[src/rtl/z_writeback.sv]
// z_writeback: ALU result write-back stage.
// Buffers 64-bit ALU results in a small FIFO and streams them onto the 32-bit
// bus as one beat (narrow ops) or two beats low-then-high (mul/div, ops 10/11).
// Also holds the architectural Z_LO/Z_HI registers of the last retired result.
// Optional feature macro: Z_WRITEBACK_FLAGS_EN adds z_zero/z_neg retire flags.
module z_writeback #(
    parameter int DEPTH = 2
) (
    input  logic        clock,
    input  logic        clear,
    input  logic        in_valid,
    output logic        in_ready,
    input  logic [63:0] in_result,
    input  logic [4:0]  in_op,
    output logic        out_valid,
    input  logic        out_ready,
    output logic [31:0] out_data,
    output logic        out_hi,
    output logic        out_last,
    output logic [31:0] z_lo,
    output logic [31:0] z_hi
`ifdef Z_WRITEBACK_FLAGS_EN
    ,
    output logic        z_zero,
    output logic        z_neg
`endif
);

    localparam int PTR_W = $clog2(DEPTH);
    localparam int CNT_W = PTR_W + 1;

    typedef enum logic [1:0] {
        ST_IDLE,
        ST_LO,
        ST_HI
    } state_t;

    state_t             r_state;
    state_t             w_nextState;
    logic [64:0]        r_mem [DEPTH];
    logic [PTR_W-1:0]   r_wrPtr;
    logic [PTR_W-1:0]   r_rdPtr;
    logic [CNT_W-1:0]   r_count;
    logic [31:0]        r_zLo;
    logic [31:0]        r_zHi;
    logic [64:0]        w_head;
    logic               w_headWide;
    logic               w_inWide;
    logic               w_push;
    logic               w_pop;

    // Each entry carries a wide flag so the output FSM knows whether a high beat follows.
    assign w_inWide   = (in_op == 5'd10) || (in_op == 5'd11);
    assign w_head     = r_mem[r_rdPtr];
    assign w_headWide = w_head[64];

    // Ready comes from the registered count only, so a pop never enables a same-cycle push when full.
    assign in_ready = (r_count < CNT_W'(DEPTH));
    assign w_push   = in_valid && in_ready;

    assign z_lo = r_zLo;
    assign z_hi = r_zHi;

    // Entry storage; not reset because the output mux ignores it while the FIFO is empty.
    always_ff @(posedge clock) begin
        if (w_push) begin
            r_mem[r_wrPtr] <= {w_inWide, in_result};
        end
    end

    // Pointers wrap naturally at the power-of-two depth; count tracks occupancy.
    always_ff @(posedge clock or negedge clear) begin
        if (!clear) begin
            r_wrPtr <= '0;
            r_rdPtr <= '0;
            r_count <= '0;
        end else begin
            if (w_push) begin
                r_wrPtr <= r_wrPtr + PTR_W'(1);
            end
            if (w_pop) begin
                r_rdPtr <= r_rdPtr + PTR_W'(1);
            end
            if (w_push && !w_pop) begin
                r_count <= r_count + CNT_W'(1);
            end else if (!w_push && w_pop) begin
                r_count <= r_count - CNT_W'(1);
            end
        end
    end

    // Output FSM state register; reset drops any partially sent entry.
    always_ff @(posedge clock or negedge clear) begin
        if (!clear) begin
            r_state <= ST_IDLE;
        end else begin
            r_state <= w_nextState;
        end
    end

    // Beat selection and sequencing; all outputs derive from the state and FIFO head only.
    always_comb begin
        w_nextState = r_state;
        out_valid   = 1'b0;
        out_data    = 32'h0;
        out_hi      = 1'b0;
        out_last    = 1'b0;
        w_pop       = 1'b0;
        case (r_state)
            ST_IDLE: begin
                if ((r_count != '0) || w_push) begin
                    w_nextState = ST_LO;
                end
            end
            ST_LO: begin
                out_valid = 1'b1;
                out_data  = w_head[31:0];
                out_last  = !w_headWide;
                if (out_ready) begin
                    if (w_headWide) begin
                        w_nextState = ST_HI;
                    end else begin
                        w_pop = 1'b1;
                    end
                end
            end
            ST_HI: begin
                out_valid = 1'b1;
                out_data  = w_head[63:32];
                out_hi    = 1'b1;
                out_last  = 1'b1;
                if (out_ready) begin
                    w_pop = 1'b1;
                end
            end
            default: begin
                w_nextState = ST_IDLE;
            end
        endcase
        if (w_pop) begin
            w_nextState = ((r_count > CNT_W'(1)) || w_push) ? ST_LO : ST_IDLE;
        end
    end

    // Architectural Z registers load the full 64-bit head when its final beat is accepted.
    always_ff @(posedge clock or negedge clear) begin
        if (!clear) begin
            r_zLo <= 32'h0;
            r_zHi <= 32'h0;
        end else if (w_pop) begin
            r_zLo <= w_head[31:0];
            r_zHi <= w_head[63:32];
        end
    end

`ifdef Z_WRITEBACK_FLAGS_EN
    logic r_zZero;
    logic r_zNeg;

    assign z_zero = r_zZero;
    assign z_neg  = r_zNeg;

    // Zero/negative flags of the retired value, captured alongside Z_LO/Z_HI.
    always_ff @(posedge clock or negedge clear) begin
        if (!clear) begin
            r_zZero <= 1'b0;
            r_zNeg  <= 1'b0;
        end else if (w_pop) begin
            r_zZero <= (w_head[63:0] == 64'h0);
            r_zNeg  <= w_head[63];
        end
    end
`endif

endmodule

[config.mk]
export PLATFORM = asap7
export DESIGN_NAME = z_writeback
export DESIGN_NICKNAME = d
export VERILOG_FILES = /design/src/rtl/z_writeback.sv
export SDC_FILE = /design/constraint.sdc
export NUM_CORES = 1
export LEC_CHECK = 0
export BUFFER_PORTS_ARGS = -buffer_cell BUFx4_ASAP7_75t_R
export CAP_MARGIN = 20
export CORE_ASPECT_RATIO = 1.4
export CORE_MARGIN = 1.5
export CORE_UTILIZATION = 47
export CORNER = WC
export DETAILED_ROUTE_END_ITERATION = 7
export PLACE_DENSITY = 0.7
export SLEW_MARGIN = 10
export SYNTH_ARGS = -nofsm -noshare
export SYNTH_HDL_FRONTEND = slang
export SYNTH_SLANG_ARGS = --single-unit
[constraint.sdc]
# times in ps, capacitances in fF
create_clock -name clock -period 455 [get_ports clock]
set_input_delay 91 -clock clock [delete_from_list [all_inputs] [get_ports clock]]
set_output_delay 91 -clock clock [all_outputs]
set_load 0.5 [all_outputs]
; ---- After elaboration in Yosys (flattened, before gate mapping)
; Memories as Yosys holds them, arrays and structs flattened.
; Index checks and enable logic that the tools add are counted.
; W data, S select, Z words.
[op_classes]
add_sub_neg = 4
order_cmp = 2
n_eq_ne = 8
muxes = 18
n_reduce_logical = 14
[ops]
columns = operator, count
row1 = $pmux W32 S2, 1
row2 = $mux W2, 6
row3 = $eq A5 B4 Y1 const B, 2
row4 = $ne A3 B3 Y1 const B, 3
row5 = $mux W1, 8
row6 = $pmux W2 S3, 1
row7 = $pmux W1 S2, 2
row8 = $reduce_and A4 Y1, 1
row9 = $reduce_bool A2 Y1, 2
row10 = $logic_and A1 B1 Y1, 3
row11 = $logic_not A1 Y1, 3
row12 = $logic_or A1 B1 Y1, 3
row13 = $add A1 B1 Y1 const B, 2
row14 = $add A2 B1 Y2 const B, 1
row15 = $eq A2 B1 Y1 const B, 1
row16 = $eq A2 B2 Y1 const B, 1
row17 = $gt A2 B1 Y1 const B, 1
row18 = $logic_not A2 Y1, 1
row19 = $lt A2 B2 Y1 const B, 1
row20 = $ne A2 B2 Y1 const B, 1
row21 = $reduce_or A2 Y1, 1
row22 = $sub A2 B1 Y2 const B, 1
[word_totals]
ff_bits = 70
ram_bits = 130
out_inout_bits = 100
word_cells = 53
memories = 1
[memory_table]
columns = memory, words, word_bits, read_ports, rd_ports_with_merged_regs, write_ports, line
row1 = r_mem, 2, 65, 1, 0, 1, 40  ; logic [64:0] r_mem [DEPTH];

; ---- Depth between registers and ports, before layout
; Gate-level depths: netlist of the first run.
; An unclocked memory read counts as a cell.
[depth]
ltp_word = 7
ltp_mapped = 7

; ---- Worst setup path after synthesis of the first run
; Ideal clock, no wire load.
[synth_timing]
kind = reg-to-output
from = register r_rdPtr
to = output port out_data[0]
arrival_time_ps = 338.8
required_time_ps = 364.0
slack_ps = 25.2
stages_incl_launch_ff = 7
n_path_buf = 3
path_cell_list = DFFASRHQNx1 INVx1 BUFx3 BUFx2 NAND2x1 AO32x1 BUFx2
[synth_via]
elab_chain_cells = 2
[synth_lines]
columns = element, line
row1 = start: declaration, 42  ; logic [PTR_W-1:0] r_rdPtr;
row2 = start signal: assignment, 82  ; r_rdPtr <= r_rdPtr + PTR_W'(1);
row3 = $mem_v2 Z2 W65, n/a
row4 = $pmux W32 S2, 109  ; case (r_state)
row5 = end: declaration, 17  ; output logic [31:0] out_data,
; No other way between the ends.

; ---- Worst setup path after layout of the first run
[layout_timing]
from = register r_rdPtr
to = output port out_data[1]
; Same word-level chain as after synthesis.

==> impl_results.rst, run 1 <==
.. list-table::
   :header-rows: 1

   * - Metric
     - Value
   * - Die Span Y
     - 22.6 um
   * - Total leakage power
     - 1940 nW
   * - Largest cells by area after synthesis
     - DFFHQNx1 (30%), DFFASRHQNx1 (21%), AO21x1 (12%)
   * - All-Layer GR Usage
     - 9.03%
   * - Final Critical Period
     - 548 ps
   * - Final global-route overflow total
     - 0
   * - Part of the total power dissipated in sequential elements
     - 36.0%
   * - Class of the most critical setup path
     - register to output pin
   * - Compound-cell area share of the yosys netlist
     - 20.2%
   * - Maximum ir drop on the vdd rail
     - 0.00431 V
   * - Max clock buf depth
     - 2
   * - Effective utilization at floorplan
     - 47.4%
   * - Fmax
     - 1830 MHz
   * - Overall power after layout
     - 2.54 mW
   * - Placer Congestion
     - 0.552
   * - DRC errors left
     - 0
   * - HPWL after DPL
     - 1990 um
   * - CTS tree
     - built
   * - Status
     - complete, but fails checks
   * - Measured slew at the worst slew-check pin
     - 189 ps
   * - Layout filler cell count
     - 1410
   * - Simple logic cell fraction of the synthesized area
     - 20.7%
   * - Part of the power in combinational logic
     - 51.9%
   * - Initial DRT Pass Iterations
     - 3
   * - Vias in the first global route
     - 8190
   * - TritonCTS buffer count
     - 17
   * - Violations in the final reports
     - setup timing
   * - DR WL M3
     - 1490 um
   * - Cell chosen for the clock root
     - BUFx4
   * - Num rows
     - 72
   * - Number of vias in the routed layout
     - 9097
   * - Worst-case setup margin in the final layout
     - -92.8 ps
   * - I/O Buffers
     - 171
   * - RSZ-0062 raised after global routing
     - yes
   * - Synthesized area
     - 128 um2
   * - FF-to-FF setup slack
     - -29 ps
   * - Number of hold-slack violations in the final timing report
     - 0
   * - Ratio of cells with drive above 1 in the final layout
     - 35.9%
   * - Number of failing setup endpoints in the final timing report
     - 96
   * - Post-synthesis average cell area
     - 0.136 um2
   * - Number of different library cells in the post-synthesis netlist
     - 23
   * - Antenna cell count
     - 0
   * - Reg2reg path depth
     - 10
   * - Number of non-filler instances in the completed layout
     - 1409
   * - Final WL
     - 2970 um
   * - Min-delay worst type
     - input pin to asynchronous set/reset pin
   * - Final max-slew violation count
     - 0
   * - Post-synthesis to final-layout area growth
     - 30.2%
   * - Type of destination of the critical path
     - output pin
   * - Endpoint of the worst register-to-register path
     - z_lo[4]
   * - Seq/Total Area, Yosys
     - 50.2%
   * - Number of maximum-capacitance constraint violations
     - 0
   * - Internal power summed over all cells
     - 1.73 mW
   * - Post-route fraction of the period consumed by the critical path
     - 120%
   * - Switching share of power
     - 32.0%
   * - Clock share of power
     - 12.1%
   * - Required time of the critical path
     - 364 ps
   * - Antenna Nets Post-Route
     - 0
   * - Width of the chip
     - 17.0 um
   * - Xor/xnor share of the synthesized area
     - 0.499%
   * - Synth top area share
     - 29.5%
   * - Largest net degree at the start of global routing
     - 57
   * - Flop and latch count out of synthesis
     - 200
   * - Cell taking the most area after synthesis
     - DFFHQNx1
   * - Vias/cell
     - 6.46
   * - Reg2reg start
     - r_state[0]
   * - Top-level I/O count
     - 173
   * - Level count of the clock H-tree
     - 4
   * - Clock sink count
     - 200
   * - Post-route cell area
     - 167 um2
   * - First-pass GRT wire length
     - 4320 um
   * - WL M4
     - 276 um
   * - Area of the die
     - 383 um2
   * - Worst setup SP type
     - register
   * - Net switching component of the power
     - 0.814 mW
   * - Routed wire length per instance
     - 2.11 um
   * - M2 layer wirelength in the final routing
     - 1090 um
   * - Largest family of logic cells by synthesized area
     - simple AND/OR/NAND/NOR gates
   * - Area of the placeable core
     - 271 um2
   * - Area after DPL
     - 150 um2
   * - Relative slew slack
     - 41.0%
   * - Post-synthesis share of cell area spent on full adders, half adders and majority gates
     - 0%
   * - Net total in the final layout
     - 1325
   * - Placed cells
     - 1269
   * - Number of violations reported at the end of detailed-routing iteration 0
     - 168
   * - Max Clock Skew
     - 8.13 ps
   * - Clock transition at the registers of the reported paths
     - 27 ps
   * - Clock Latency Late Sink
     - 129 ps
   * - Warnings, synthesis
     - 1
   * - Max FO, Critical Path
     - 7
   * - Hold Slack
     - 9.35 ps
   * - Critical path arrival
     - 457 ps
   * - Post-synthesis cell count
     - 946
   * - Power per cell area
     - 15200 nW/um2
-- routing by layer --
| layer | share of wire, % | vias up | GRT usage [%] |
|---|---|---|---|
| M1 | - | 3602 | - |
| M2 | 37 | 4864 | 19.7 |
| M3 | 50 | 524 | 18.4 |
| M4 | 9.3 | 107 | 2.68 |
| M5 | 3.9 | 0 | 3.41 |
| M6 | 0 | 0 | 0 |
| M7 | 0 | - | 0 |
-- worst max-delay path by stage --
stage          startpoint     endpoint  slack (ps)  cells after the start
2_1_floorplan     r_rdPtr  out_data[0]          25                      6
3_3_place_gp      r_rdPtr   r_count[1]           6                      7
3_5_place_dp      r_rdPtr   r_count[1]         0.4                      7
4_1_cts           r_rdPtr  out_data[1]         -95                      7
5_1_grt           r_rdPtr  out_data[0]        -112                      7
6_report          r_rdPtr  out_data[1]         -93                      7
-- critical path: stages, from the launching register on --
cell and delay, ps:
DFFASRHQNx1 94, BUFx6f 45, INVx8 22, BUFx12f 31, BUFx12f 29, AOI21x1 18, AO32x1 54, BUFx4f 31
-- timing repair --
item                                    CTS  global route
endpoints found under the setup margin   36            87
gates cloned                              5             9
pin swaps                                23            20
hold buffers                              8            57
gates resized for setup                  65            49
setup buffers                            15            14
hold endpoints to repair                 45           113
-- Yosys cell counts --
cell type    instances
BUFx6f               3
AND4x1               3
AOI21x1             34
TIEHIx1              1
NAND2x1             65
OR3x1                3
AND2x2              69
AO21x2              28
DFFHQNx1           130
AO221x2              1
INVx1               74
BUFx4f               2
OAI21x1              2
OR2x2                1
AO21x1             169
AND3x1              33
BUFx3               20
XNOR2x2              4
OA21x2               1
NOR2x1             130
DFFASRHQNx1         70
BUFx2               70
AO32x1              33
-- sequential cells by signal (all words and copies together), names as in the netlist --
register	count
r_mem	130
r_rdPtr	1
r_wrPtr	1
r_state	2
z_hi	32
z_lo	32
r_count	2
-- cell families after synthesis --
group | Yosys count
compound gates | 268
buf+inv | 169
flops | 200
simple gates | 304
xor+xnor | 4
other cells | 1
-- placed cells by master (no fill, tap or decap), drive strengths merged --
cell type	n
XNOR2	4
TIEHI	70
AO221	1
OAI21	3
DFFASRHQN	70
OR2	1
DFFHQN	130
NAND2	65
AND2	70
AO32	33
OA21	1
NOR2	130
AND3	33
AND4	3
AOI21	34
BUF	335
OR3	3
AO21	197
INV	82
-- area by class of cell --
| cell class | count | area (um2) | area share [%] |
|---|---|---|---|
| clock buffers | 24 | 4.37 | 2.61 |
| inverters | 74 | 3.35 | 2.00 |
| flip-flops and latches | 200 | 64.4 | 38.5 |
| clock inverters | 8 | 0.729 | 0.436 |
| repair buffers | 311 | 32.7 | 19.5 |
| multi-input cells | 578 | 54.4 | 32.5 |
| well taps | 144 | 4.20 | 2.51 |
| tie cells | 70 | 3.06 | 1.83 |
-- power groups by stage --
stage               clock [mW]  combinational (mW)  sequential [mW]
floorplan                    0               0.864            0.916
global placement             0                1.14            0.926
detailed placement           0                1.15            0.929
CTS                      0.311                1.25            0.916
global route             0.322                1.39            0.929
finish                   0.307                1.32            0.917
-- through the flow --
step	utilization [%]	setup TNS, ps	setup slack (ps)
2_1_floorplan	-	0	25.2
3_5_place_dp	55.2	0	0.423
6_report	61.8	-3441	-92.8
5_1_grt	61.8	-4822	-112
3_3_place_gp	55.2	0	6.04
4_1_cts	58.9	-2909	-94.9
(Power assumes the default switching activity.)
==> inputs of run 2 (changes only) <==
--- a/config.mk
+++ b/config.mk
@@ -6,13 +6,13 @@
 export NUM_CORES = 1
 export LEC_CHECK = 0
 export BUFFER_PORTS_ARGS = -buffer_cell BUFx4_ASAP7_75t_R
-export CAP_MARGIN = 20
+export CAP_MARGIN = 30
 export CORE_ASPECT_RATIO = 1.4
 export CORE_MARGIN = 1.5
 export CORE_UTILIZATION = 47
 export CORNER = WC
 export DETAILED_ROUTE_END_ITERATION = 7
-export PLACE_DENSITY = 0.7
+export PLACE_DENSITY = 0.77
 export SLEW_MARGIN = 10
 export SYNTH_ARGS = -nofsm -noshare
 export SYNTH_HDL_FRONTEND = slang
==> impl_results.rst, run 2 (synthesized netlist as in run 1, its figures left out) <==
.. list-table::
   :header-rows: 1

   * - Metric
     - Value
   * - Status
     - complete, but fails checks
   * - Violations in the final reports
     - setup timing
   * - Reg2reg start
     - r_rdPtr
   * - Largest net degree at the start of global routing
     - 53
   * - Routed wire length per instance
     - 2.14 um
   * - Required time of the critical path
     - 364 ps
   * - Total leakage power
     - 1890 nW
   * - Leading cell type in the layout, fill and taps excluded
     - AO21x1
   * - Slowest library cell on the worst path
     - DFFASRHQNx1
   * - DR WL M3
     - 1490 um
   * - Area of the die
     - 383 um2
   * - Area after DPL
     - 150 um2
   * - Number of hold-slack violations in the final timing report
     - 0
   * - Initial DRT Pass Iterations
     - 3
   * - CP startpoint
     - r_rdPtr
   * - Top cell family by delay on the critical path
     - buffers and inverters
   * - TritonCTS buffer count
     - 17
   * - Antenna cell count
     - 0
   * - Post-route cell area
     - 166 um2
   * - First-pass GRT wire length
     - 4460 um
   * - FF-to-FF setup slack
     - 8 ps
   * - Ratio of cells with drive above 1 in the final layout
     - 35.2%
   * - Worst-case setup margin in the final layout
     - -95.4 ps
   * - Max FO, Critical Path
     - 7
   * - CP max stage delay
     - 100 ps
   * - Max clock buf depth
     - 2
   * - DRC errors left
     - 0
   * - Worst setup SP type
     - register
   * - Number of flip-flops under the largest register name
     - 130
   * - Antenna Nets Post-Route
     - 0
   * - Fmax
     - 1820 MHz
   * - Post-synthesis to final-layout area growth
     - 29.1%
   * - Number of maximum-capacitance constraint violations
     - 0
   * - Clock transition at the registers of the reported paths
     - 26 ps
   * - Overall power after layout
     - 2.53 mW
   * - Ordered list of cells on the worst path
     - BUFx6f > INVx8 > BUFx12f > BUFx6f > NAND2x1 > AO32x1 > BUFx4
   * - Maximum ir drop on the vdd rail
     - 0.00413 V
   * - Clock Latency Late Sink
     - 130 ps
   * - Critical path arrival
     - 459 ps
   * - Measured slew at the worst slew-check pin
     - 136 ps
   * - Post-route fraction of the period consumed by the critical path
     - 121%
   * - Vias in the first global route
     - 8508
   * - Worst slack at placement
     - -8.28 ps
   * - Power per cell area
     - 15300 nW/um2
   * - Vias/cell
     - 6.61
   * - Die Span Y
     - 22.6 um
   * - Final WL
     - 2990 um
   * - Highest metal layer with signal wires
     - M5
   * - HPWL after DPL
     - 1950 um
   * - Num rows
     - 72
   * - Area of the placeable core
     - 271 um2
   * - Number of vias in the routed layout
     - 9230
   * - Register ranked first by flip-flop count
     - r_mem
   * - Width of the chip
     - 17.0 um
   * - Min-delay worst type
     - input pin to asynchronous set/reset pin
   * - Relative slew slack
     - 57.5%
   * - M2 layer wirelength in the final routing
     - 1080 um
   * - Net total in the final layout
     - 1312
   * - CTS tree
     - built
   * - Clock sink count
     - 200
   * - RSZ-0062 raised after global routing
     - yes
   * - Reg2reg path depth
     - 10
   * - Endpoint of the worst register-to-register path
     - z_lo[20]
   * - Number of violations reported at the end of detailed-routing iteration 0
     - 149
   * - Cell chosen for the clock root
     - BUFx4
   * - Max Clock Skew
     - 8.03 ps
   * - Class of the most critical setup path
     - register to output pin
   * - I/O Buffers
     - 171
   * - Placer Congestion
     - 0.540
   * - Effective utilization at floorplan
     - 47.4%
   * - Number of failing setup endpoints in the final timing report
     - 35
   * - Final Critical Period
     - 550 ps
   * - Type of destination of the critical path
     - output pin
   * - Library cell appearing most often on the critical path
     - BUFx6f
   * - Top-level I/O count
     - 173
   * - Hold Slack
     - 26.2 ps
   * - Final max-slew violation count
     - 0
   * - WL M4
     - 305 um
   * - Critical path buffers and inverters
     - 5
   * - All-Layer GR Usage
     - 9.28%
   * - Final global-route overflow total
     - 0
   * - Most used cells in the layout excluding fill and tap cells
     - AO21x1 (169), BUFx4 (163), NOR2x1 (130), DFFHQNx1 (130), BUFx2 (84)
   * - Level count of the clock H-tree
     - 4
## run 2: final cells by class
cell class	instances	area, um2
Fill cell	1311	105
Sequential cell	200	64.4
Multi-Input combinational cell	576	53.7
Timing Repair Buffer	300	31.1
Clock buffer	26	5.15
Tap cell	144	4.20
Inverter	74	3.35
Tie cell	70	3.06
Clock inverter	6	0.802
## run 2: routing by layer
layer,track usage (%),up-vias
M2,19.7,4982
M4,3.34,113
M7,0,-
M5,3.18,0
M6,0,0
M3,19.1,562
M1,-,3573
## run 2: stage by stage
stage	setup TNS [ps]	instances	util, %
final	-2928	1396	61.2
after global routing	-3706	1396	61.2
after CTS	-3108	1343	59.5
after detailed placement	-47.2	1271	55.3
after global placement	-3.07	1271	55.3
after floorplan	0	1015	-
## run 2: worst reg2reg max path: stages (launching register included)
cell and delay (ps):
DFFASRHQNx1 100, BUFx6f 44, INVx8 19, BUFx6f 35, AOI21x1 25, OAI21x1 33
BUFx6f 42, BUFx6f 29, BUFx12f 23, AND3x1 41, AO21x1 24
## run 2: where the power goes
part / internal (mW) / switching, mW / leakage [nW]
combinational: 0.751 / 0.523 / 1210
sequential: 0.782 / 0.133 / 564
clock: 0.190 / 0.148 / 116
total: 1.72 / 0.804 / 1890
## run 2: worst max path at each step
stage | end | depth (start not counted)
final | out_data[7] | 7
after global routing | out_data[2] | 6
after CTS | out_data[12] | 6
after detailed placement | r_count[1] | 7
after global placement | z_lo[16] | 7
after floorplan | out_data[0] | 6
## run 2: timing repair
item                       CTS  global route
resized for setup           65            15
setup endpoints to repair   81            62
hold endpoints to repair    56            93
setup buffers               14             3
hold buffers                21            47
cloned                       5             5
pin swaps                   19            13
